This design was run with modified .lib files in place of the original ASAP7 PDK's. Gate delays, capacitances and power were changed (see the excerpt below), so these are not the results of the original ASAP7. The PDK's .lef, .gds and wire RC files are unchanged.

**config.mk**
```make
export PLATFORM = asap7
export DESIGN_NAME = mc_ctrl_flat
export DESIGN_NICKNAME = d
export VERILOG_FILES = /design/src/rtl/mc_ctrl_if.sv /design/src/rtl/mc_ctrl.sv /design/src/flat_wrapper.sv
export SDC_FILE = /design/constraint.sdc
export NUM_CORES = 1
export LEC_CHECK = 0
export BUFFER_PORTS_ARGS = -buffer_cell BUFx2_ASAP7_75t_R
export CELL_PAD_IN_SITES_DETAIL_PLACEMENT = 0
export CELL_PAD_IN_SITES_GLOBAL_PLACEMENT = 1
export CORE_MARGIN = 1
export CORE_UTILIZATION = 35
export CORNER = TC
export DETAILED_ROUTE_END_ITERATION = 8
export HOLD_SLACK_MARGIN = 8.0
export PLACE_DENSITY_LB_ADDON = 0.1
export SETUP_SLACK_MARGIN = 2.0
export SYNTH_ARGS = -nofsm -noshare
export SYNTH_HDL_FRONTEND = slang
export SYNTH_SLANG_ARGS = --single-unit
export TC_NLDM_LIB_FILES = /design/modified/asap7sc7p5t_AO_RVT_TT_nldm_211120.lib /design/modified/asap7sc7p5t_INVBUF_RVT_TT_nldm_220122.lib /design/modified/asap7sc7p5t_OA_RVT_TT_nldm_211120.lib /design/modified/asap7sc7p5t_SIMPLE_RVT_TT_nldm_211120.lib /design/modified/asap7sc7p5t_SEQ_RVT_TT_nldm_220123.lib
```
**constraint.sdc**
```tcl
# times in ps, capacitances in fF
create_clock -name clk -period 990 [get_ports clk]
set_clock_uncertainty 20 [all_clocks]
set_input_delay 297 -clock clk [delete_from_list [all_inputs] [get_ports clk]]
set_output_delay 297 -clock clk [all_outputs]
set_load 5 [all_outputs]
```
**src/rtl/mc_ctrl_if.sv**
```systemverilog
//==============================================================================
// Module   : mc_ctrl_if
// Purpose  : Bundle of datapath-facing signals for the multicycle MIPS
//            sequencer: IR fields and flags in, strobes/selects/status out.
// Modports : master - the sequencer (consumes op/funct/zero/dm_rdy)
//            slave  - the datapath / memory side (drives op/funct/zero/dm_rdy)
// Signals  : op, funct, zero, dm_rdy, PCWr, IRWr, RFWr, DMWr, dm_req, NPCOp,
//            EXTOp, ALUOp, BSel, WDSel, GPRSel, state, err,
//            retire_cnt (only with MC_RETIRE_CNT_EN)
// Config   : MC_RETIRE_CNT_EN adds parameter CNT_W and retire_cnt
// Revision : 1.0 - initial release
//==============================================================================
`default_nettype none

interface mc_ctrl_if
`ifdef MC_RETIRE_CNT_EN
  #(parameter int CNT_W = 32)
`endif
  ;
  logic [5:0] op;
  logic [5:0] funct;
  logic       zero;
  logic       dm_rdy;
  logic       PCWr;
  logic       IRWr;
  logic       RFWr;
  logic       DMWr;
  logic       dm_req;
  logic [1:0] NPCOp;
  logic [1:0] EXTOp;
  logic [1:0] ALUOp;
  logic       BSel;
  logic [1:0] WDSel;
  logic [1:0] GPRSel;
  logic [3:0] state;
  logic       err;
`ifdef MC_RETIRE_CNT_EN
  logic [CNT_W-1:0] retire_cnt;
`endif

  modport master (
    input  op, funct, zero, dm_rdy,
    output PCWr, IRWr, RFWr, DMWr, dm_req, NPCOp, EXTOp, ALUOp, BSel,
    output WDSel, GPRSel,
`ifdef MC_RETIRE_CNT_EN
    output retire_cnt,
`endif
    output state, err
  );

  modport slave (
    output op, funct, zero, dm_rdy,
    input  PCWr, IRWr, RFWr, DMWr, dm_req, NPCOp, EXTOp, ALUOp, BSel,
    input  WDSel, GPRSel,
`ifdef MC_RETIRE_CNT_EN
    input  retire_cnt,
`endif
    input  state, err
  );
endinterface

`default_nettype wire

```
**src/rtl/mc_ctrl.sv**
```systemverilog
//==============================================================================
// Module   : mc_ctrl
// Purpose  : Multicycle sequencer for a single-issue MIPS datapath. Steps each
//            instruction through FETCH/DCD/EXE/MA/MR/MW/WB/BR/JMP, emits
//            one-cycle write strobes and mux selects, and handshakes with a
//            variable-latency data memory. Illegal instructions and memory
//            timeouts park the core in HALT with a sticky err flag.
// Ports    : clk  - clock, rising edge
//            rst  - asynchronous reset, active low
//            bus  - mc_ctrl_if.master (IR fields/flags in, controls out)
// Params   : MEM_TIMEOUT - MR/MW cycles without dm_rdy before HALT (<=15)
//            CNT_W       - retire counter width (MC_RETIRE_CNT_EN only)
// Config   : `define MC_RETIRE_CNT_EN to build the retired-instruction counter
// Revision : 1.0 - initial release
//==============================================================================
`default_nettype none

module mc_ctrl #(
  parameter int MEM_TIMEOUT = 15
`ifdef MC_RETIRE_CNT_EN
  , parameter int CNT_W = 32
`endif
) (
  input  wire logic  clk,
  input  wire logic  rst,
  mc_ctrl_if.master  bus
);

  localparam logic [3:0] c_FETCH = 4'd0;
  localparam logic [3:0] c_DCD   = 4'd1;
  localparam logic [3:0] c_EXE   = 4'd2;
  localparam logic [3:0] c_MA    = 4'd3;
  localparam logic [3:0] c_MR    = 4'd4;
  localparam logic [3:0] c_MW    = 4'd5;
  localparam logic [3:0] c_WB    = 4'd6;
  localparam logic [3:0] c_BR    = 4'd7;
  localparam logic [3:0] c_JMP   = 4'd8;
  localparam logic [3:0] c_HALT  = 4'd15;

  localparam logic [5:0] c_OP_RTYPE = 6'b000000;
  localparam logic [5:0] c_OP_ORI   = 6'b001101;
  localparam logic [5:0] c_OP_LUI   = 6'b001111;
  localparam logic [5:0] c_OP_LW    = 6'b100011;
  localparam logic [5:0] c_OP_SW    = 6'b101011;
  localparam logic [5:0] c_OP_BEQ   = 6'b000100;
  localparam logic [5:0] c_OP_J     = 6'b000010;
  localparam logic [5:0] c_OP_JAL   = 6'b000011;
  localparam logic [5:0] c_FN_ADDU  = 6'b100001;
  localparam logic [5:0] c_FN_SUBU  = 6'b100011;

  // The wait counter holds the number of stalled cycles already spent, so the
  // cycle that sees MEM_TIMEOUT-1 without dm_rdy is the last one allowed.
  localparam logic [3:0] c_WAIT_LAST = 4'(MEM_TIMEOUT - 1);

  logic [3:0] r_state;
  logic [3:0] w_nextState;
  logic [3:0] r_waitCnt;
  logic       r_err;

  logic w_isAddu, w_isSubu, w_isR, w_isOri, w_isLui, w_isLw, w_isSw;
  logic w_isBeq, w_isJ, w_isJal, w_inMem, w_memTimeout;

  assign w_isAddu = (bus.op == c_OP_RTYPE) && (bus.funct == c_FN_ADDU);
  assign w_isSubu = (bus.op == c_OP_RTYPE) && (bus.funct == c_FN_SUBU);
  assign w_isR    = w_isAddu || w_isSubu;
  assign w_isOri  = (bus.op == c_OP_ORI);
  assign w_isLui  = (bus.op == c_OP_LUI);
  assign w_isLw   = (bus.op == c_OP_LW);
  assign w_isSw   = (bus.op == c_OP_SW);
  assign w_isBeq  = (bus.op == c_OP_BEQ);
  assign w_isJ    = (bus.op == c_OP_J);
  assign w_isJal  = (bus.op == c_OP_JAL);

  assign w_inMem      = (r_state == c_MR) || (r_state == c_MW);
  // dm_rdy in the final allowed cycle still completes the access.
  assign w_memTimeout = (r_waitCnt == c_WAIT_LAST) && !bus.dm_rdy;

  // State register plus wait counter and sticky error.
  always_ff @(posedge clk or negedge rst) begin
    if (!rst) begin
      r_state   <= c_FETCH;
      r_waitCnt <= 4'd0;
      r_err     <= 1'b0;
    end else begin
      r_state <= w_nextState;
      if (r_state == c_MA) begin
        r_waitCnt <= 4'd0;
      end else if (w_inMem && !bus.dm_rdy) begin
        r_waitCnt <= r_waitCnt + 4'd1;
      end
      if (w_nextState == c_HALT) begin
        r_err <= 1'b1;
      end
    end
  end

  // Next-state logic.
  always_comb begin
    w_nextState = c_HALT;
    case (r_state)
      c_FETCH: w_nextState = c_DCD;
      c_DCD: begin
        if (w_isR || w_isOri || w_isLui) w_nextState = c_EXE;
        else if (w_isLw || w_isSw)       w_nextState = c_MA;
        else if (w_isBeq)                w_nextState = c_BR;
        else if (w_isJ || w_isJal)       w_nextState = c_JMP;
        else                             w_nextState = c_HALT;
      end
      c_EXE:   w_nextState = c_WB;
      c_WB:    w_nextState = c_FETCH;
      c_MA:    w_nextState = w_isLw ? c_MR : c_MW;
      c_MR:    w_nextState = bus.dm_rdy ? c_WB :
                             (w_memTimeout ? c_HALT : c_MR);
      c_MW:    w_nextState = bus.dm_rdy ? c_FETCH :
                             (w_memTimeout ? c_HALT : c_MW);
      c_BR:    w_nextState = c_FETCH;
      c_JMP:   w_nextState = c_FETCH;
      default: w_nextState = c_HALT;
    endcase
  end

  // Output logic. Everything is forced idle while reset is asserted so that
  // the FETCH strobes do not fire during reset.
  always_comb begin
    bus.PCWr   = 1'b0;
    bus.IRWr   = 1'b0;
    bus.RFWr   = 1'b0;
    bus.DMWr   = 1'b0;
    bus.dm_req = 1'b0;
    bus.NPCOp  = 2'b00;
    bus.EXTOp  = 2'b00;
    bus.ALUOp  = 2'b00;
    bus.BSel   = 1'b0;
    bus.WDSel  = 2'b00;
    bus.GPRSel = 2'b00;
    if (rst) begin
      case (r_state)
        c_FETCH: begin
          bus.IRWr = 1'b1;
          bus.PCWr = 1'b1;
        end
        c_EXE: begin
          if (w_isSubu) begin
            bus.ALUOp = 2'b01;
          end else if (w_isOri || w_isLui) begin
            bus.ALUOp = 2'b10;
            bus.BSel  = 1'b1;
            bus.EXTOp = w_isLui ? 2'b10 : 2'b00;
          end
        end
        c_WB: begin
          bus.RFWr   = 1'b1;
          bus.GPRSel = w_isR ? 2'b00 : 2'b01;
          bus.WDSel  = w_isLw ? 2'b01 : 2'b00;
        end
        // Address computation stays driven through the whole memory wait.
        c_MA, c_MR, c_MW: begin
          bus.BSel   = 1'b1;
          bus.EXTOp  = 2'b01;
          bus.dm_req = (r_state != c_MA);
          bus.DMWr   = (r_state == c_MW);
        end
        c_BR: begin
          bus.ALUOp = 2'b01;
          bus.EXTOp = 2'b01;
          bus.NPCOp = 2'b01;
          bus.PCWr  = bus.zero;
        end
        c_JMP: begin
          bus.PCWr  = 1'b1;
          bus.NPCOp = 2'b10;
          if (w_isJal) begin
            bus.RFWr   = 1'b1;
            bus.GPRSel = 2'b10;
            bus.WDSel  = 2'b10;
          end
        end
        default: ;
      endcase
    end
  end

  assign bus.state = r_state;
  assign bus.err   = r_err;

`ifdef MC_RETIRE_CNT_EN
  logic [CNT_W-1:0] r_retireCnt;
  logic             w_retire;

  // HALT is never a retirement; only completed instructions returning to FETCH.
  assign w_retire = (w_nextState == c_FETCH) &&
                    ((r_state == c_WB) || (r_state == c_MW) ||
                     (r_state == c_BR) || (r_state == c_JMP));

  always_ff @(posedge clk or negedge rst) begin
    if (!rst) begin
      r_retireCnt <= '0;
    end else if (w_retire) begin
      r_retireCnt <= r_retireCnt + CNT_W'(1);
    end
  end

  assign bus.retire_cnt = r_retireCnt;
`endif

endmodule

`default_nettype wire
```
**src/flat_wrapper.sv**
```systemverilog
// flat-port wrapper written by rule: the top's interface ports become plain ports
module mc_ctrl_flat 
#(
  parameter int MEM_TIMEOUT = 15

)
  (clk, rst, bus_op, bus_funct, bus_zero, bus_dm_rdy, bus_PCWr, bus_IRWr, bus_RFWr, bus_DMWr, bus_dm_req, bus_NPCOp, bus_EXTOp, bus_ALUOp, bus_BSel, bus_WDSel, bus_GPRSel, bus_state, bus_err);
  mc_ctrl_if bus_i ();
  input  wire logic clk;
  input  wire logic rst;
  input wire logic [$bits(bus_i.op)-1:0] bus_op;
  input wire logic [$bits(bus_i.funct)-1:0] bus_funct;
  input wire logic [$bits(bus_i.zero)-1:0] bus_zero;
  input wire logic [$bits(bus_i.dm_rdy)-1:0] bus_dm_rdy;
  output wire logic [$bits(bus_i.PCWr)-1:0] bus_PCWr;
  output wire logic [$bits(bus_i.IRWr)-1:0] bus_IRWr;
  output wire logic [$bits(bus_i.RFWr)-1:0] bus_RFWr;
  output wire logic [$bits(bus_i.DMWr)-1:0] bus_DMWr;
  output wire logic [$bits(bus_i.dm_req)-1:0] bus_dm_req;
  output wire logic [$bits(bus_i.NPCOp)-1:0] bus_NPCOp;
  output wire logic [$bits(bus_i.EXTOp)-1:0] bus_EXTOp;
  output wire logic [$bits(bus_i.ALUOp)-1:0] bus_ALUOp;
  output wire logic [$bits(bus_i.BSel)-1:0] bus_BSel;
  output wire logic [$bits(bus_i.WDSel)-1:0] bus_WDSel;
  output wire logic [$bits(bus_i.GPRSel)-1:0] bus_GPRSel;
  output wire logic [$bits(bus_i.state)-1:0] bus_state;
  output wire logic [$bits(bus_i.err)-1:0] bus_err;
  assign bus_i.op = bus_op;
  assign bus_i.funct = bus_funct;
  assign bus_i.zero = bus_zero;
  assign bus_i.dm_rdy = bus_dm_rdy;
  assign bus_PCWr = bus_i.PCWr;
  assign bus_IRWr = bus_i.IRWr;
  assign bus_RFWr = bus_i.RFWr;
  assign bus_DMWr = bus_i.DMWr;
  assign bus_dm_req = bus_i.dm_req;
  assign bus_NPCOp = bus_i.NPCOp;
  assign bus_EXTOp = bus_i.EXTOp;
  assign bus_ALUOp = bus_i.ALUOp;
  assign bus_BSel = bus_i.BSel;
  assign bus_WDSel = bus_i.WDSel;
  assign bus_GPRSel = bus_i.GPRSel;
  assign bus_state = bus_i.state;
  assign bus_err = bus_i.err;
  mc_ctrl #(.MEM_TIMEOUT(MEM_TIMEOUT)) u_core (.clk(clk), .rst(rst), .bus(bus_i));
endmodule
```
**asap7_excerpts/config.mk**
```make
# Some lines of asap7/config.mk
# A value set with ?= is a default, which the design's own settings replace.
export DONT_USE_CELLS          = *x1p*_ASAP7* *xp*_ASAP7*
export DONT_USE_CELLS          += SDF* ICG*
export IO_PLACER_H             ?= M4
export IO_PLACER_V             ?= M5
export MIN_ROUTING_LAYER       ?= M2
export MIN_CLK_ROUTING_LAYER   ?= M4
export MAX_ROUTING_LAYER       ?= M7
```
**asap7_excerpts/tech.lef**
```lef
# Some lines of asap7/lef/asap7_tech_1x_201209.lef
LAYER M1
  TYPE ROUTING ;
  DIRECTION VERTICAL ;
  PITCH 0.036 ;
  WIDTH 0.018 ;
END M1
LAYER M2
  TYPE ROUTING ;
  DIRECTION HORIZONTAL ;
  WIDTH 0.018 ;
  PITCH 0.045 0.036 ;
END M2
LAYER M3
  TYPE ROUTING ;
  DIRECTION VERTICAL ;
  PITCH 0.036 ;
  WIDTH 0.018 ;
END M3
LAYER M4
  TYPE ROUTING ;
  DIRECTION HORIZONTAL ;
  PITCH 0.048 ;
  WIDTH 0.024 ;
END M4
LAYER M5
  TYPE ROUTING ;
  DIRECTION VERTICAL ;
  PITCH 0.048 ;
  WIDTH 0.024 ;
END M5
LAYER M6
  TYPE ROUTING ;
  DIRECTION HORIZONTAL ;
  PITCH 0.064 ;
  WIDTH 0.032 ;
END M6
LAYER M7
  TYPE ROUTING ;
  DIRECTION VERTICAL ;
  PITCH 0.064 ;
  WIDTH 0.032 ;
  TYPE ROUTING ;
  DIRECTION VERTICAL ;
END M7
# Some lines of asap7/lef/asap7sc7p5t_28_R_1x_220121a.lef
SITE asap7sc7p5t
  CLASS CORE ;
  SIZE 0.054 BY 0.270 ;
END asap7sc7p5t
```
**asap7_excerpts/setRC.tcl**
```tcl
# Some lines of asap7/setRC.tcl
# kohm/um and fF/um, for estimates until the routed wires are extracted.
set_layer_rc -layer M2 -resistance 4.62311E-02 -capacitance 1.84542E-01
set_layer_rc -layer M3 -resistance 3.63251E-02 -capacitance 1.53955E-01
set_layer_rc -layer M4 -resistance 2.03083E-02 -capacitance 1.89434E-01
set_layer_rc -layer M5 -resistance 1.93005E-02 -capacitance 1.71593E-01
set_layer_rc -layer M6 -resistance 1.18619E-02 -capacitance 1.76146E-01
set_layer_rc -layer M7 -resistance 1.25311E-02 -capacitance 1.47030E-01
set_wire_rc -signal -resistance 3.23151E-02 -capacitance 1.73323E-01
set_wire_rc -clock -resistance 5.13971E-02 -capacitance 1.44549E-01
```
**asap7_excerpts/modified/cells.lib**
```liberty
/* Modified .lib (not the original ASAP7 values) */
/* Excerpt of the modified library that the flow read. It holds, for a selection of cell families,
   the type with the most total area after synthesis (run 1). Some cells of the worst setup path
   after layout (run 1) are included. Some of that path's arcs have their delay table, with only the
   index points near the path's slews and loads. The other tables are samples, cut to their first
   index points. Units and nominal conditions, the same in each file, are given once. Everything
   else is left out. */
/* /design/modified/asap7sc7p5t_AO_RVT_TT_nldm_211120.lib (modified) */
library (asap7sc7p5t_AO_RVT_TT_nldm_211120) {
  delay_model : table_lookup;
  capacitive_load_unit (1,ff);
  leakage_power_unit : "1pW";
  time_unit : "1ps";
  voltage_unit : "1V";
  nom_voltage : 0.7;
  lu_table_template (delay_template_7x7_x1) {
    variable_1 : input_net_transition;
    variable_2 : total_output_net_capacitance;
  }
  power_lut_template (power_template_7x7_x1) {
    variable_1 : input_transition_time;
    variable_2 : total_output_net_capacitance;
  }
  cell (AO21x1_ASAP7_75t_R) {
    area : 0.08748;
    leakage_power () {
      value : 157.733;
    }
    pin (Y) {
      direction : output;
      function : "(A1 * A2) + (B)";
      timing () {
        related_pin : "A1";
        timing_sense : positive_unate;
        timing_type : combinational;
        cell_rise (delay_template_7x7_x1) {
          index_1 ("5, 10, 20");
          index_2 ("0.72, 1.44");
          values ( \
            "24.233, 28.9894", \
            "25.8432, 30.5973", \
            "28.801, 33.5601" \
          );
        }
      }
      internal_power () {
        related_pin : "B";
        when : "(!A1 * !A2)";
        rise_power (power_template_7x7_x1) {
          index_1 ("5, 10, 20");
          index_2 ("0.72, 1.44, 2.88");
          values ( \
            "0.0566003, 0.0588706, 0.0607292", \
            "0.0542707, 0.0564127, 0.0583397", \
            "0.0519882, 0.0537934, 0.0562251" \
          );
        }
      }
    }
    pin (A1) {
      direction : input;
      capacitance : 0.783995;
      rise_capacitance : 0.783995;
      fall_capacitance : 0.771945;
    }
    pin (A2) {
      direction : input;
      capacitance : 0.803728;
      rise_capacitance : 0.803728;
      fall_capacitance : 0.80315;
    }
    pin (B) {
      direction : input;
      capacitance : 0.804739;
      rise_capacitance : 0.795959;
      fall_capacitance : 0.804739;
    }
  }
}
/* /design/modified/asap7sc7p5t_INVBUF_RVT_TT_nldm_220122.lib (modified) */
library (asap7sc7p5t_INVBUF_RVT_TT_nldm_211120) {
  lu_table_template (delay_template_7x7_x1) {
    variable_1 : input_net_transition;
    variable_2 : total_output_net_capacitance;
  }
  cell (BUFx2_ASAP7_75t_R) {
    area : 0.0729;
    leakage_power () {
      value : 174.625;
    }
    pin (Y) {
      direction : output;
      function : "A";
      timing () {
        related_pin : "A";
        timing_sense : positive_unate;
        timing_type : combinational;
        cell_rise (delay_template_7x7_x1) {
          index_1 ("5, 10, 20, 40");
          index_2 ("2.88, 5.76, 11.52");
          values ( \
            "27.4629, 35.5656, 51.078", \
            "29.7792, 38.0304, 53.4505", \
            "34.1901, 42.257, 57.6735", \
            "41.5936, 49.7447, 65.227" \
          );
        }
      }
    }
    pin (A) {
      direction : input;
      capacitance : 0.721277;
      rise_capacitance : 0.721277;
      fall_capacitance : 0.72121;
    }
  }
  cell (INVx1_ASAP7_75t_R) {
    area : 0.04374;
    leakage_power () {
      value : 49.624;
    }
    pin (Y) {
      direction : output;
      function : "!A";
      timing () {
        related_pin : "A";
        timing_sense : negative_unate;
        timing_type : combinational;
        cell_rise (delay_template_7x7_x1) {
          index_1 ("5, 10, 20");
          index_2 ("0.72, 1.44");
          values ( \
            "8.08137, 11.5143", \
            "10.1783, 13.5906", \
            "13.564, 17.8643" \
          );
        }
      }
    }
    pin (A) {
      direction : input;
      capacitance : 0.867899;
      rise_capacitance : 0.867899;
      fall_capacitance : 0.867506;
    }
  }
}
/* /design/modified/asap7sc7p5t_OA_RVT_TT_nldm_211120.lib (modified) */
library (asap7sc7p5t_OA_RVT_TT_nldm_211120) {
  lu_table_template (delay_template_7x7_x1) {
    variable_1 : input_net_transition;
    variable_2 : total_output_net_capacitance;
  }
  cell (OA211x2_ASAP7_75t_R) {
    area : 0.11664;
    leakage_power () {
      value : 156.862;
    }
    pin (Y) {
      direction : output;
      function : "(A1 * B * C) + (A2 * B * C)";
      timing () {
        related_pin : "A1";
        timing_sense : positive_unate;
        timing_type : combinational;
        cell_rise (delay_template_7x7_x1) {
          index_1 ("5, 10");
          index_2 ("1.44, 2.88");
          values ( \
            "22.4023, 25.9675", \
            "23.6022, 27.1719" \
          );
        }
      }
    }
    pin (A1) {
      direction : input;
      capacitance : 0.556425;
      rise_capacitance : 0.55076;
      fall_capacitance : 0.556425;
    }
    pin (A2) {
      direction : input;
      capacitance : 0.589275;
      rise_capacitance : 0.588982;
      fall_capacitance : 0.589275;
    }
    pin (B) {
      direction : input;
      capacitance : 0.448946;
      rise_capacitance : 0.448946;
      fall_capacitance : 0.441806;
    }
    pin (C) {
      direction : input;
      capacitance : 0.461078;
      rise_capacitance : 0.461078;
      fall_capacitance : 0.451276;
    }
  }
}
/* /design/modified/asap7sc7p5t_SIMPLE_RVT_TT_nldm_211120.lib (modified) */
library (asap7sc7p5t_SIMPLE_RVT_TT_nldm_211120) {
  lu_table_template (delay_template_7x7_x1) {
    variable_1 : input_net_transition;
    variable_2 : total_output_net_capacitance;
  }
  power_lut_template (power_template_7x7_x1) {
    variable_1 : input_transition_time;
    variable_2 : total_output_net_capacitance;
  }
  cell (AND2x2_ASAP7_75t_R) {
    area : 0.08748;
    leakage_power () {
      value : 209.7;
    }
    pin (Y) {
      direction : output;
      function : "(A * B)";
      internal_power () {
        related_pin : "B";
        rise_power (power_template_7x7_x1) {
          index_1 ("5, 10");
          index_2 ("1.44, 2.88");
          values ( \
            "0.122568, 0.128117", \
            "0.120201, 0.125688" \
          );
        }
      }
    }
    pin (A) {
      direction : input;
      capacitance : 0.691156;
      rise_capacitance : 0.691156;
      fall_capacitance : 0.672247;
    }
    pin (B) {
      direction : input;
      capacitance : 0.75264;
      rise_capacitance : 0.752216;
      fall_capacitance : 0.75264;
    }
  }
  cell (AND2x4_ASAP7_75t_R) {
    area : 0.1458;
    pin (Y) {
      direction : output;
      function : "(A * B)";
      timing () {
        related_pin : "B";
        timing_sense : positive_unate;
        timing_type : combinational;
        cell_rise (delay_template_7x7_x1) {
          index_1 ("40, 80");
          index_2 ("2.88, 5.76");
          values ( \
            "44.1053, 49.8156", \
            "54.249, 60.0159" \
          );
        }
      }
    }
    pin (A) {
      direction : input;
      capacitance : 1.46263;
      rise_capacitance : 1.46263;
      fall_capacitance : 1.4302;
    }
    pin (B) {
      direction : input;
      capacitance : 1.41058;
      rise_capacitance : 1.40919;
      fall_capacitance : 1.41058;
    }
  }
  cell (AND4x2_ASAP7_75t_R) {
    area : 0.11664;
    pin (Y) {
      direction : output;
      function : "(A * B * C * D)";
      timing () {
        related_pin : "B";
        timing_sense : positive_unate;
        timing_type : combinational;
        cell_rise (delay_template_7x7_x1) {
          index_1 ("40, 80");
          index_2 ("2.88, 5.76, 11.52");
          values ( \
            "73.423, 85.2921, 105.615", \
            "85.3375, 97.5755, 118.172" \
          );
        }
      }
      timing () {
        related_pin : "D";
        timing_sense : positive_unate;
        timing_type : combinational;
        cell_rise (delay_template_7x7_x1) {
          index_1 ("5, 10, 20");
          index_2 ("1.44, 2.88");
          values ( \
            "55.9268, 63.3017", \
            "57.4038, 64.7813", \
            "59.8678, 67.2614" \
          );
        }
      }
    }
    pin (A) {
      direction : input;
      capacitance : 0.849566;
      rise_capacitance : 0.848182;
      fall_capacitance : 0.849566;
    }
    pin (B) {
      direction : input;
      capacitance : 0.788152;
      rise_capacitance : 0.788152;
      fall_capacitance : 0.772517;
    }
    pin (C) {
      direction : input;
      capacitance : 0.784617;
      rise_capacitance : 0.784617;
      fall_capacitance : 0.767101;
    }
    pin (D) {
      direction : input;
      capacitance : 0.809117;
      rise_capacitance : 0.809117;
      fall_capacitance : 0.790973;
    }
  }
  cell (NAND2x1_ASAP7_75t_R) {
    area : 0.08748;
    leakage_power () {
      value : 132.291;
    }
    pin (Y) {
      direction : output;
      function : "(!A) + (!B)";
      timing () {
        related_pin : "A";
        timing_sense : negative_unate;
        timing_type : combinational;
        cell_rise (delay_template_7x7_x1) {
          index_1 ("5, 10");
          index_2 ("0.72, 1.44");
          values ( \
            "8.40545, 10.8065", \
            "9.79493, 12.2747" \
          );
        }
      }
    }
    pin (A) {
      direction : input;
      capacitance : 1.37635;
      rise_capacitance : 1.37635;
      fall_capacitance : 1.32602;
    }
    pin (B) {
      direction : input;
      capacitance : 1.37656;
      rise_capacitance : 1.37449;
      fall_capacitance : 1.37656;
    }
  }
  cell (NOR2x1_ASAP7_75t_R) {
    area : 0.08748;
    leakage_power () {
      value : 114.067;
    }
    pin (Y) {
      direction : output;
      function : "(!A * !B)";
      timing () {
        related_pin : "A";
        timing_sense : negative_unate;
        timing_type : combinational;
        cell_rise (delay_template_7x7_x1) {
          index_1 ("5, 10");
          index_2 ("0.72, 1.44");
          values ( \
            "9.30614, 12.1194", \
            "10.8138, 13.6492" \
          );
        }
      }
    }
    pin (A) {
      direction : input;
      capacitance : 1.49203;
      rise_capacitance : 1.43598;
      fall_capacitance : 1.49203;
    }
    pin (B) {
      direction : input;
      capacitance : 1.5156;
      rise_capacitance : 1.5156;
      fall_capacitance : 1.51192;
    }
  }
  cell (OR2x2_ASAP7_75t_R) {
    area : 0.08748;
    pin (Y) {
      direction : output;
      function : "(A) + (B)";
      timing () {
        related_pin : "B";
        timing_sense : positive_unate;
        timing_type : combinational;
        cell_rise (delay_template_7x7_x1) {
          index_1 ("10, 20, 40");
          index_2 ("1.44, 2.88, 5.76");
          values ( \
            "23.6942, 27.8767, 35.2328", \
            "27.7481, 31.8205, 39.1558", \
            "34.4933, 38.6527, 46.0632" \
          );
        }
      }
    }
    pin (A) {
      direction : input;
      capacitance : 0.567523;
      rise_capacitance : 0.554913;
      fall_capacitance : 0.567523;
    }
    pin (B) {
      direction : input;
      capacitance : 0.583256;
      rise_capacitance : 0.583256;
      fall_capacitance : 0.581906;
    }
  }
  cell (OR4x1_ASAP7_75t_R) {
    area : 0.10206;
    leakage_power () {
      value : 85.2738;
    }
    pin (Y) {
      direction : output;
      function : "(A) + (B) + (C) + (D)";
    }
    pin (A) {
      direction : input;
      capacitance : 0.667716;
      rise_capacitance : 0.667716;
      fall_capacitance : 0.663598;
    }
    pin (B) {
      direction : input;
      capacitance : 0.618078;
      rise_capacitance : 0.606003;
      fall_capacitance : 0.618078;
    }
    pin (C) {
      direction : input;
      capacitance : 0.61351;
      rise_capacitance : 0.601472;
      fall_capacitance : 0.61351;
    }
    pin (D) {
      direction : input;
      capacitance : 0.6353;
      rise_capacitance : 0.621367;
      fall_capacitance : 0.6353;
    }
  }
  cell (TIEHIx1_ASAP7_75t_R) {
    area : 0.04374;
    leakage_power () {
      value : 0.587478;
    }
    pin (H) {
      direction : output;
      function : "1";
    }
  }
  cell (XOR2x2_ASAP7_75t_R) {
    area : 0.16038;
    leakage_power () {
      value : 296.726;
    }
    pin (Y) {
      direction : output;
      function : "(A * !B) + (!A * B)";
      timing () {
        related_pin : "A";
        timing_sense : positive_unate;
        timing_type : combinational;
        when : "!B";
        cell_rise (delay_template_7x7_x1) {
          index_1 ("5, 10, 20");
          index_2 ("1.44, 2.88");
          values ( \
            "20.6056, 24.1002", \
            "21.6847, 25.1769", \
            "23.6855, 27.1614" \
          );
        }
      }
    }
    pin (A) {
      direction : input;
      capacitance : 0.95767;
      rise_capacitance : 0.872713;
      fall_capacitance : 0.95767;
    }
    pin (B) {
      direction : input;
      capacitance : 1.01091;
      rise_capacitance : 1.01091;
      fall_capacitance : 1.00291;
    }
  }
}
/* /design/modified/asap7sc7p5t_SEQ_RVT_TT_nldm_220123.lib (modified) */
library (asap7sc7p5t_SEQ_RVT_TT_nldm_220123) {
  lu_table_template (delay_template_7x7) {
    variable_1 : input_net_transition;
    variable_2 : total_output_net_capacitance;
  }
  power_lut_template (passive_power_template_7x1) {
    variable_1 : input_transition_time;
  }
  cell (DFFASRHQNx1_ASAP7_75t_R) {
    area : 0.37908;
    leakage_power () {
      value : 248.157;
    }
    pin (QN) {
      direction : output;
      function : "IQN";
      timing () {
        related_pin : "CLK";
        timing_sense : non_unate;
        timing_type : rising_edge;
        cell_rise (delay_template_7x7) {
          index_1 ("5, 10, 20");
          index_2 ("0.72, 1.44");
          values ( \
            "78.4676, 86.4031", \
            "81.1064, 89.0393", \
            "86.2401, 94.1995" \
          );
        }
      }
    }
    pin (CLK) {
      direction : input;
      capacitance : 0.564737;
      rise_capacitance : 0.564737;
      fall_capacitance : 0.562537;
      internal_power () {
        when : "(!D * !RESETN * !SETN * !QN)";
        rise_power (passive_power_template_7x1) {
          index_1 ("5, 10");
          values ( \
            "0.138847, 0.137336" \
          );
        }
      }
    }
    pin (D) {
      direction : input;
      capacitance : 0.685248;
      rise_capacitance : 0.685248;
      fall_capacitance : 0.681681;
    }
    pin (RESETN) {
      direction : input;
      capacitance : 0.902544;
      rise_capacitance : 0.902544;
      fall_capacitance : 0.899535;
    }
    pin (SETN) {
      direction : input;
      capacitance : 1.31693;
      rise_capacitance : 1.31423;
      fall_capacitance : 1.31693;
    }
    ff (IQN,IQNN) {
      clear : "!SETN";
      clocked_on : "CLK";
      next_state : "!D";
      preset : "!RESETN";
    }
  }
}
```
(results with the modified .lib)
# Word level (Yosys, flattened, before mapping)
# Index checks and enable logic that the tools add are counted.
[classes]
n_addsub = 1
eq_ne = 20
muxes = 45
n_reduce_logical = 19
[op_table]
columns = ["cell", "count"]
rows = [
  ["$mux W4", 9],
  ["$pmux W4 S7", 1],
  ["$eq A6 B6 Y1 const B", 4],
  ["$mux W2", 11],
  ["$pmux W2 S2", 5],
  ["$eq A4 B3 Y1 const B", 4],
  ["$mux W1", 15],
  ["$eq A4 B4 Y1 const B", 3],
  ["$eq A6 B2 Y1 const B", 2],
  ["$eq A6 B4 Y1 const B", 2],
  ["$eq A4 B2 Y1 const B", 2],
  ["$logic_or A1 B1 Y1", 7],
  ["$eq A6 B3 Y1 const B", 1],
  ["$logic_not A6 Y1", 1],
  ["$pmux W1 S2", 3],
  ["$reduce_or A3 Y1", 2],
  ["$add A4 B1 Y4 const B", 1],
  ["$eq A4 B1 Y1 const B", 1],
  ["$logic_and A1 B1 Y1", 4],
  ["$logic_not A4 Y1", 1],
  ["$ne A4 B2 Y1 const B", 1],
  ["$reduce_or A4 Y1", 1],
  ["$mux W3", 1],
  ["$reduce_bool A2 Y1", 1],
  ["2 further kinds", 2],
]
[word_totals]
register_bits = 9
out_inout_bits = 21

# Depth between registers and ports, before layout
# Gate-level depths: netlist (run 1).
[depth]
word_depth = 8
depth_mapped = 5
mapped_depth_nobuf = 5

# Worst setup path after synthesis (run 1)
# OpenSTA, ideal clock, no wires.
[synth_path]
path_kind = "input to output"
start = "input port bus_op[5]"
end = "output port bus_EXTOp[1]"
arrival_time_ps = 555.6
required_time_ps = 673.0
setup_slack_ps = 117.4
cell_stages = 4
n_path_buf = 0
cell_sequence = "INVx1 AND5x1 AND5x1 AND2x2"
[synth_between]
elab_chain_len = 6
word_cells_on_any_way = 10
[synth_rtl]
columns = ["element", "line", "rtl"]
rows = [
  ["start, declared", "flat_wrapper.sv:11", "input wire logic [$bits(bus_i.op)-1:0] bus_op;"],
  ["$eq A6 B4 Y1 (on tied branches)", "mc_ctrl.sv:67, mc_ctrl.sv:66", ""],
  ["$mux W2 or $logic_or A1 B1 Y1 (tied branches)", "mc_ctrl.sv:148, mc_ctrl.sv:145", ""],
  ["$mux W2", "mc_ctrl.sv:145", "end else if (w_isOri || w_isLui) begin"],
  ["$mux W2 (*)", "mc_ctrl.sv:143", "if (w_isSubu) begin"],
  ["$pmux W2 S2 (*)", "mc_ctrl.sv:137", "case (r_state)"],
  ["$mux W2 (*)", "mc_ctrl.sv:136", "if (rst) begin"],
  ["end, declared", "flat_wrapper.sv:21", "output wire logic [$bits(bus_i.EXTOp)-1:0] bus_EXTOp;"],
]
# Every way passes the cells marked *; elsewhere a longest branch is shown, timed or not.

# Final worst setup path (run 1)
[layout_path]
start = "input port rst"
end = "output port bus_RFWr"
[layout_between]
elab_chain_len = 1
[layout_rtl]
columns = ["element", "line", "rtl"]
rows = [
  ["start, declared", "flat_wrapper.sv:10", "input wire logic rst;"],
  ["$mux W1", "mc_ctrl.sv:136", ""],
  ["end, declared", "flat_wrapper.sv:17", "output wire logic [$bits(bus_i.RFWr)-1:0] bus_RFWr;"],
]
# Every way passes these cells.

# Use of the excerpt's cells after synthesis (run 1)
[synth_cells_by_type]
columns = ["lib_cell", "count", "area_um2"]
rows = [
  ["DFFASRHQNx1", 9, 3.412],
  ["AND2x2", 10, 0.875],
  ["AO21x1", 7, 0.612],
  ["INVx1", 14, 0.612],
  ["OA211x2", 5, 0.583],
  ["OR4x1", 5, 0.510],
  ["NOR2x1", 4, 0.350],
  ["XOR2x2", 2, 0.321],
  ["BUFx2", 4, 0.292],
  ["AND4x2", 2, 0.233],
  ["NAND2x1", 2, 0.175],
  ["OR2x2", 2, 0.175],
  ["AND2x4", 1, 0.146],
  ["TIEHIx1", 1, 0.044],
  ["other types (12)", 33, 3.514],
  ["all cells", 101, 11.854],
]

# Worst setup path after layout (run 1), arc by arc
# Loads are pin plus wire capacitance. Wire resistance can move a delay away from a plain table lookup.
[layout_path_start]
path_kind = "input to output"
port_arrival_ps = 297.0
[layout_path_arcs]
columns = ["lib_cell", "arc", "edges", "wire_delay_in_ps", "in_slew_ps", "load_fF", "arc_delay_ps"]
rows = [
  ["BUFx2", "A to Y", "rise to rise", 0.1, 0.2, 7.03, 36.2],
  ["AND4x2", "B to Y", "rise to rise", 1.2, 48.3, 3.43, 78.1],
  ["AND2x4", "B to Y", "rise to rise", 0.2, 45.7, 1.88, 43.5],
  ["AND4x2", "D to Y", "rise to rise", 0.2, 17.5, 2.34, 63.8],
  ["OR2x2", "B to Y", "rise to rise", 0.2, 32.9, 0.76, 30.1],
  ["BUFx2", "A to Y", "rise to rise", 0.1, 11.2, 5.28, 36.8],
]
[layout_capture]
arrival_time_ps = 588.1
required_time_ps = 673.0
setup_slack_ps = 84.9

(results with the modified .lib)
==> metrics.yaml, run 1 <==
worst_slew_pin_slew_ps: 191
global_route.overflow_total: 0
critical_path_arrival_ps: 588
clk_path_buf_depth: 2
worst_ir_drop_vdd_mv: 0.701
m3_usage_pct: 11.9
horizontal_die_dimension_um: 7.82
placement_rows: 21
routabilityCongestion: 0.486
reg2reg_slack_ps: 499
hold_path.class: "register to register"
io-pin-count: 37
use_m2_pct: 12.0
antenna-diode-count: 0
tritoncts: "done"
min_from: "u_core.bus.err"
clkSlewWorstSetupHoldPaths_ps: 26
max_stage_delay_ps: 78
drt_first_iter_violations: 21
netlist_top_cells_count: "INVx1_ASAP7_75t_R, AND2x2_ASAP7_75t_R, AND3x1_ASAP7_75t_R"
fmax_mhz: 1100
timing.max_slew.rel_slack_pct: 40.3
drt-total-wl_um: 278
power.sequential.fraction_pct: 28.1
critical_path.top_delay_family: "simple AND/OR/NAND/NOR gates"
tritoncts_num_sinks: 9
syn2layout_area_growth_pct: 34.9
synth-simple-area-share_pct: 37.9
clk_latency_ps: 57
total_switching_power_mw: 0.00639
cts.root.buffer_cell: "BUFx2_ASAP7_75t_R"
ctsHoldBuffers: 0
ff_latch_area_sq_um: 3.41
dr_total_vias: 1102
initial_utilization_pct: 36.2
power_density_mw_per_mm2: 882
dpl.hpwl_um: 235
post_synth_num_cell_types: 26
drcViolationCount: 0
combinationalPowerShare_pct: 20.5
yosys_warns: 1
detail_route.wl_per_cell_um: 1.49
globalRoute.busiestLayer: "M2"
critical_path_buf_inv_count: 2
crit-reg2reg-launch: "u_core.bus.state[3]"
global_route.usage.m4_pct: 2.64
drt_first_pass_iters: 3
fp.dieH_um: 7.82
timing.critical_path.to_type: "primary output"
post_route_cells_drive_above_1_share_pct: 46.9
cts_post_setup_buffers_inserted: 0
number_of_buffers_inserted_during_clock_tree_synthesis: 3
cell_area_after_technology_mapping_sq_um: 11.9
critPathMaxFanout: 7
critical_path_class: "input pin to primary output"
worst_r2r_endpoint: "u_core.r_waitCnt[3]"
placeableCoreArea_sq_um: 32.8
maximum_number_of_pins_on_one_net_before_global_route_repair: 14
cp.required_ps: 673
synth_comb_area_leader: "simple AND/OR/NAND/NOR gates"
synth_most_common_cell: "INVx1_ASAP7_75t_R"
synth.area.top_cells: "DFFASRHQNx1_ASAP7_75t_R, AND2x2_ASAP7_75t_R, AND3x1_ASAP7_75t_R"
yosysSeqAreaShare_pct: 28.8
via_count_of_the_first_global_routing_pass: 1098
totalNegativeSetupSlack_ps: 0
synth_adder_area_share_pct: 0
antenna_violating_nets_post_route: 0
grtUsageTotal_pct: 5.76
multi_input_comb_area_sq_um: 7.29
start_kind: "input pin"
fin_nets: 162
post_synthesis_async_set_or_reset_flop_share_pct: 100
lkg_pwr_nw: 17.2
fraction_of_synthesized_cell_area_in_xor_and_xnor_cells_pct: 2.71
cpMaxStageDelayCell: "AND4x2_ASAP7_75t_R"
netlist_instances: 101
yosysTopAreaCell: "DFFASRHQNx1_ASAP7_75t_R"
post_synth.cell_area_avg_sq_um: 0.117
number_of_port_buffers: 36
power.share.switching_pct: 45.3
fillerInstances: 218
finalMaxSlewViolations: 0
rsz_0062_raised_after_global_routing: "false"
power.share.clock_pct: 51.4
utilization_pct: 48.8
hold_violations: 0
finalCritPeriodShare_pct: 91.4
worstPathCellList: "BUFx2, AND4x2, AND2x4, AND4x2, OR2x2, BUFx2"
htree_num_levels: 1
via_per_inst: 5.89
status: "finished clean"
hold_depth: 2
fraction_of_post_synthesis_cell_area_in_the_top_cell_type_by_area_pct: 28.8
final.min_clock_period_ps: 905
timing.final.setup_violations: 0
fp.dieArea_sq_um: 61.1
holdWs_ps: 89.6
synth_flop_cell: "DFFASRHQNx1_ASAP7_75t_R"
ctsResizeCount: 0
number_of_synthesized_register_bits: 9
timing.max_cap.violations: 0
ff2ff_path_depth: 5
internal-power_mw: 0.00769
synth-compound-area-share_pct: 20.9
global_route_wire_length_before_repair_um: 453
hold-path-endpoint: "u_core.bus.err"
[flip-flops by register name (all words and copies together), names as in the netlist]
register and cells:
u_core.bus.err 1, u_core.bus.state 4, u_core.r_waitCnt 4
[how the worst max path moves through the flow]
stage | start | endpoint | slack, ps | cells after the start
floorplan | bus_op[5] | bus_EXTOp[1] | 117 | 4
finish | rst | bus_RFWr | 85 | 6
CTS | rst | bus_RFWr | 86 | 6
global placement | rst | bus_RFWr | 90 | 6
detailed placement | rst | bus_RFWr | 87 | 6
global route | rst | bus_RFWr | 77 | 6
[per-stage QoR]
stage | instance area [sq um] | total power [mW] | worst slack, ps | cells
6_report | 16.0 | 0.0141 | 84.9 | 187
2_1_floorplan | 12.2 | 0.00509 | 117 | 109
3_5_place_dp | 15.7 | 0.00698 | 86.7 | 183
5_1_grt | 16.0 | 0.0148 | 77.4 | 187
3_3_place_gp | 15.7 | 0.00695 | 89.8 | 183
4_1_cts | 16.0 | 0.0142 | 85.5 | 187
[power groups by stage]
| stage | Sequential, mW | Clock (mW) | Combinational [mW] |
|---|---|---|---|
| floorplan | 0.00410 | 0 | 0.000993 |
| global placement | 0.00409 | 0 | 0.00286 |
| detailed placement | 0.00409 | 0 | 0.00289 |
| CTS | 0.00396 | 0.00731 | 0.00289 |
| global route | 0.00395 | 0.00777 | 0.00308 |
| finish | 0.00396 | 0.00725 | 0.00289 |
[cell type report]
class                   count  share of cell area (%)
clock buffers               4                    1.82
tie cells                   9                    2.46
inverters                  15                    4.19
flip-flops and latches      9                    21.3
multi-input cells          71                    45.6
well taps                  42                    7.66
repair buffers             37                    17.0
[metal layers]
metal  vias to the layer above  share of wire, %  wire length, um
M7                           -                 0                0
M6                           0                 0                0
M5                           0               5.4               15
M4                          25               7.6               21
M3                          54                49              135
M2                         583                38              106
M1                         440                 -                -
[cell usage in the layout (no fill, tap or decap)]
master                    n
OR3x1_ASAP7_75t_R         4
OR4x1_ASAP7_75t_R         5
INVx1_ASAP7_75t_R        14
NOR2x1_ASAP7_75t_R        4
BUFx2_ASAP7_75t_R        40
OR2x2_ASAP7_75t_R         2
AND2x4_ASAP7_75t_R        1
AND2x2_ASAP7_75t_R       10
OAI22x1_ASAP7_75t_R       1
OR5x1_ASAP7_75t_R         3
AND5x1_ASAP7_75t_R        3
OAI21x1_ASAP7_75t_R       2
XOR2x2_ASAP7_75t_R        2
OA21x2_ASAP7_75t_R        4
INVx2_ASAP7_75t_R         1
AOI211x1_ASAP7_75t_R      2
TIEHIx1_ASAP7_75t_R       9
AND4x1_ASAP7_75t_R        1
AO221x1_ASAP7_75t_R       1
BUFx3_ASAP7_75t_R         1
NAND2x1_ASAP7_75t_R       2
DFFASRHQNx1_ASAP7_75t_R   9
OA211x2_ASAP7_75t_R       5
AO21x1_ASAP7_75t_R        7
AND4x2_ASAP7_75t_R        2
AND3x1_ASAP7_75t_R       10
[cells by family (layout without fill, tap and decap cells)]
| kind of cell | Yosys count | after routing |
|---|---|---|
| AND/OR/NAND/NOR | 47 | 47 |
| AO/OA/AOI/OAI | 22 | 22 |
| buffers and inverters | 20 | 56 |
| flip-flops | 9 | 9 |
| XOR/XNOR | 2 | 2 |
| other | 1 | 9 |
[worst register-to-register path: stages, from the launching register on]
cell and delay [ps]:
DFFASRHQNx1_ASAP7_75t_R 172, INVx1_ASAP7_75t_R 71, OR5x1_ASAP7_75t_R 89, OR3x1_ASAP7_75t_R 51
XOR2x2_ASAP7_75t_R 35, AND2x2_ASAP7_75t_R 31
No activity file was read; power rests on OpenSTA's default activity.
==> run 2: changes to the inputs <==
BUFFER_PORTS_ARGS = default   (was -buffer_cell BUFx2_ASAP7_75t_R)
DONT_BUFFER_PORTS = 1   (was default)
(results with the modified .lib)
==> run 2 against run 1 <==
Compared with the run above: non-clock buffer count down 34; first-iteration DRC count down 14%; combinational power down 63%; register-to-register slack worse by 36 ps; critical endpoint is now bus_EXTOp[1].
==> metrics.yaml, run 2 (same netlist as run 1, synthesis figures left out) <==
lkg_pwr_nw: 12.9
dpl.hpwl_um: 222
clk_path_buf_depth: 2
drt-total-wl_um: 281
post-place-cells: 149
holdWs_ps: 92.8
critical_path_class: "input pin to primary output"
antenna-diode-count: 0
start_kind: "input pin"
antenna_violating_nets_post_route: 0
timing.final.setup_violations: 0
utilization_pct: 41.3
hold_violations: 0
placement_rows: 21
timing.critical_path.to_type: "primary output"
detail_route.wl_per_cell_um: 1.84
layout_common_cells: "INVx1_ASAP7_75t_R, AND3x1_ASAP7_75t_R, AND2x2_ASAP7_75t_R"
routabilityCongestion: 0.525
timing.max_slew.rel_slack_pct: 42.0
timing.max_cap.violations: 0
drt_first_pass_iters: 2
worst_ir_drop_vdd_mv: 0.372
finalMaxSlewViolations: 0
worst_slew_pin_slew_ps: 186
clk_latency_ps: 59
cp.required_ps: 673
final.min_clock_period_ps: 884
number_of_port_buffers: 0
maximum_number_of_pins_on_one_net_before_global_route_repair: 15
io-pin-count: 37
worstPathCellList: "INVx1, AND5x1, AND5x1, AND2x2"
horizontal_die_dimension_um: 7.82
status: "finished clean"
via_per_inst: 6.47
global_route.overflow_total: 0
max_stage_delay_ps: 108
fin_nets: 128
critPathMaxFanout: 4
global_route_wire_length_before_repair_um: 437
initial_utilization_pct: 36.2
tritoncts_num_sinks: 9
fmax_mhz: 1130
cpMaxStageDelayCell: "AND5x1_ASAP7_75t_R"
clkSlewWorstSetupHoldPaths_ps: 33
htree_num_levels: 1
fp.dieArea_sq_um: 61.1
drt_first_iter_violations: 18
totalNegativeSetupSlack_ps: 0
via_count_of_the_first_global_routing_pass: 913
dr_total_vias: 990
fp.dieH_um: 7.82
critical_path_arrival_ps: 567
post_route_cells_drive_above_1_share_pct: 30.6
most_common_library_cell_in_the_layout_ignoring_fill_and_taps: "INVx1_ASAP7_75t_R"
ctsHoldBuffers: 0
drcViolationCount: 0
cts_post_setup_buffers_inserted: 0
tritoncts: "done"
critical-path-top-cell-by-count: "AND5x1_ASAP7_75t_R"
grtUsageTotal_pct: 5.80
hold_path.class: "register to register"
ctsResizeCount: 0
power_density_mw_per_mm2: 924
fin_ws_ps: 106
cts.root.buffer_cell: "BUFx2_ASAP7_75t_R"
finalCritPeriodShare_pct: 89.2
pre_cts_slack_ps: 104
final_cell_count_without_fillers: 153
rsz_0062_raised_after_global_routing: "false"
placeableCoreArea_sq_um: 32.8
syn2layout_area_growth_pct: 14.1
number_of_buffers_inserted_during_clock_tree_synthesis: 3
-- run 2: cell count changes in the layout (fill, tap and decap cells not counted), sizes merged --
cell / delta
INV: +1
BUF: -35
-- run 2: worst paths after layout --
path | depth (start not counted) | slack, ps | from | endpoint
max in group asynchronous | 0 | 754 | rst | u_core.bus.state[1]
min | 2 | 93 | u_core.r_waitCnt[2] | u_core.r_waitCnt[2]
max | 4 | 106 | bus_op[5] | bus_EXTOp[1]
min in group asynchronous | 0 | 172 | rst | u_core.r_waitCnt[0]
max reg2reg | 5 | 463 | u_core.bus.state[3] | u_core.r_waitCnt[3]
min reg2reg | 2 | 93 | u_core.r_waitCnt[2] | u_core.r_waitCnt[2]
-- run 2: routing by layer --
| metal | vias to the layer above | wire length [um] | global-route usage [%] |
|---|---|---|---|
| M7 | - | 0 | 0 |
| M4 | 29 | 31 | 3.19 |
| M3 | 67 | 117 | 10.3 |
| M6 | 0 | 0 | 0 |
| M1 | 372 | - | - |
| M2 | 522 | 107 | 12.3 |
| M5 | 0 | 24 | 3.10 |
-- run 2: metrics by stage --
step | cell area, sq um | power (mW)
after floorplan | 12.2 | 0.00509
after global placement | 13.3 | 0.00514
after detailed placement | 13.3 | 0.00515
after CTS | 13.5 | 0.0126
after global routing | 13.5 | 0.0132
final | 13.5 | 0.0125
-- run 2: layout make-up --
| type | count | area (sq um) |
|---|---|---|
| fill | 200 | 19.2 |
| multi-input combinational | 71 | 7.29 |
| sequential | 9 | 3.41 |
| tap | 42 | 1.22 |
| inverter | 15 | 0.671 |
| tie | 9 | 0.394 |
| timing repair buffer | 3 | 0.262 |
| clock buffer | 3 | 0.219 |
| clock inverter | 1 | 0.0583 |
-- run 2: critical path: cells and delay by family --
| kind | cells | cell delay, ps |
|---|---|---|
| simple gates | 3 | 259 |
| buf+inv | 1 | 9 |
-- run 2: where the power goes --
part           internal (mW)  leakage (nW)  switching (mW)
sequential           0.00395          1.37               0
combinational       0.000258          11.2        0.000798
clock                0.00235         0.312         0.00514
==> run 3: changes to the inputs <==
PLACE_DENSITY_LB_ADDON = 0.12   (was 0.1)
(results with the modified .lib)
==> run 3 against run 2 <==
Compared with the run above: die area unchanged; global-route usage down 0.30 points; final area unchanged; routed wire length down 5.3%; cell count unchanged; clock power up 0.8%; critical path depth unchanged; flip-flop and latch count unchanged; largest cell class unchanged.
==> metrics.yaml, run 3 (same netlist as run 1, synthesis figures left out) <==
dpl.hpwl_um: 212
post_route_cells_drive_above_1_share_pct: 30.6
ctsHoldBuffers: 0
dr_total_vias: 982
tritoncts_num_sinks: 9
drt_first_iter_violations: 21
htree_num_levels: 1
worstPathCellList: "INVx1, AND5x1, AND5x1, AND2x2"
io-pin-count: 37
post-layout-total-power_mw: 0.0125
cts.root.buffer_cell: "BUFx2_ASAP7_75t_R"
global_route.usage.m4_pct: 3.13
clk_latency_ps: 60
horizontal_die_dimension_um: 7.82
clkSlewWorstSetupHoldPaths_ps: 33
placement_rows: 21
layout_common_cells: "INVx1_ASAP7_75t_R, AND3x1_ASAP7_75t_R, AND2x2_ASAP7_75t_R"
max_stage_delay_ps: 108
cp.required_ps: 673
hold_violations: 0
cts_post_setup_buffers_inserted: 0
rsz_0062_raised_after_global_routing: "false"
detail_route.wl_per_cell_um: 1.74
final.min_clock_period_ps: 882
drcViolationCount: 0
ctsResizeCount: 0
m3RoutedLength_um: 114
fp.dieArea_sq_um: 61.1
number_of_port_buffers: 0
post-place-cells: 149
lkg_pwr_nw: 12.9
start_kind: "input pin"
worst_ir_drop_vdd_mv: 0.373
status: "finished clean"
drt_first_pass_iters: 2
critical-path-top-cell-by-count: "AND5x1_ASAP7_75t_R"
fillerInstances: 193
route.layer.m2.wl_um: 103
timing.final.setup_violations: 0
fin_nets: 128
drt-total-wl_um: 266
antenna-diode-count: 0
timing.critical_path.to_type: "primary output"
initial_utilization_pct: 36.2
totalNegativeSetupSlack_ps: 0
placeableCoreArea_sq_um: 32.8
cpMaxStageDelayCell: "AND5x1_ASAP7_75t_R"
m4_length_um: 25
timing.max_cap.violations: 0
tritoncts: "done"
multi_input_comb_area_sq_um: 7.29
syn2layout_area_growth_pct: 14.1
global_route.overflow_total: 0
critPathMaxFanout: 4
clk_path_buf_depth: 2
fmax_mhz: 1130
routabilityCongestion: 0.526
most_common_library_cell_in_the_layout_ignoring_fill_and_taps: "INVx1_ASAP7_75t_R"
finalMaxSlewViolations: 0
m3_usage_pct: 10.4
fp.dieH_um: 7.82
ff_latch_area_sq_um: 3.41
number_of_buffers_inserted_during_clock_tree_synthesis: 3
antenna_violating_nets_post_route: 0
power_density_mw_per_mm2: 927
final_cell_count_without_fillers: 153
worst_slew_pin_slew_ps: 182
finalCritPeriodShare_pct: 89.1
use_m2_pct: 11.5
critical_path_class: "input pin to primary output"
hold_path.class: "register to register"
via_count_of_the_first_global_routing_pass: 964
critical_path_arrival_ps: 565
grtUsageTotal_pct: 5.49
via_per_inst: 6.42
timing.max_slew.rel_slack_pct: 43.0
maximum_number_of_pins_on_one_net_before_global_route_repair: 15
global_route_wire_length_before_repair_um: 418
globalRoute.busiestLayer: "M2"
==> run 3: cell counts in the layout (fill, tap and decap cells not counted) <==
Identical to the previous run, type by type.
==> run 3: layer usage <==
layer / share of wire [%] / up-vias
M7: 0 / -
M6: 0 / 0
M5: 8.6 / 0
M4: 9.4 / 31
M3: 43 / 60
M2: 39 / 519
M1: - / 372
==> run 3: path summary, 6_finish.rpt <==
check	from	end	slack [ps]	depth (start not counted)
max in group asynchronous	rst	u_core.bus.state[0]	754	0
hold reg to reg	u_core.r_waitCnt[2]	u_core.r_waitCnt[2]	93	2
hold / removal	u_core.r_waitCnt[2]	u_core.r_waitCnt[2]	93	2
setup / recovery	bus_op[5]	bus_EXTOp[1]	108	4
setup reg to reg	u_core.bus.state[3]	u_core.r_waitCnt[3]	465	5
min in group asynchronous	rst	u_core.r_waitCnt[0]	172	0
==> run 3: report_power, final <==
group	leakage, nW	total [mW]	switching (mW)	internal, mW
combinational	11.2	0.00105	0.000785	0.000258
sequential	1.37	0.00395	0	0.00395
clock	0.312	0.00754	0.00519	0.00235
==> run 3: critical path, delay by kind of cell <==
kind                   cells  cell delay (ps)
buffers and inverters      1                9
AND/OR/NAND/NOR            3              258
==> run 3: layout make-up <==
class	count	share of cell area, %
inverters	15	4.96
flip-flops and latches	9	25.2
multi-input cells	71	53.9
clock buffers	3	1.62
repair buffers	3	1.94
tie cells	9	2.91
clock inverters	1	0.431
well taps	42	9.05
==> run 3: metrics by stage <==
step	utilization, %	worst slack (ps)	cell area, sq um	hold slack [ps]
after floorplan	-	117	12.2	90.6
after CTS	41.3	106	13.5	93.0
final	41.3	108	13.5	93.2
after detailed placement	40.5	106	13.3	95.0
after global placement	40.5	107	13.3	93.6
after global routing	41.3	101	13.5	97.5
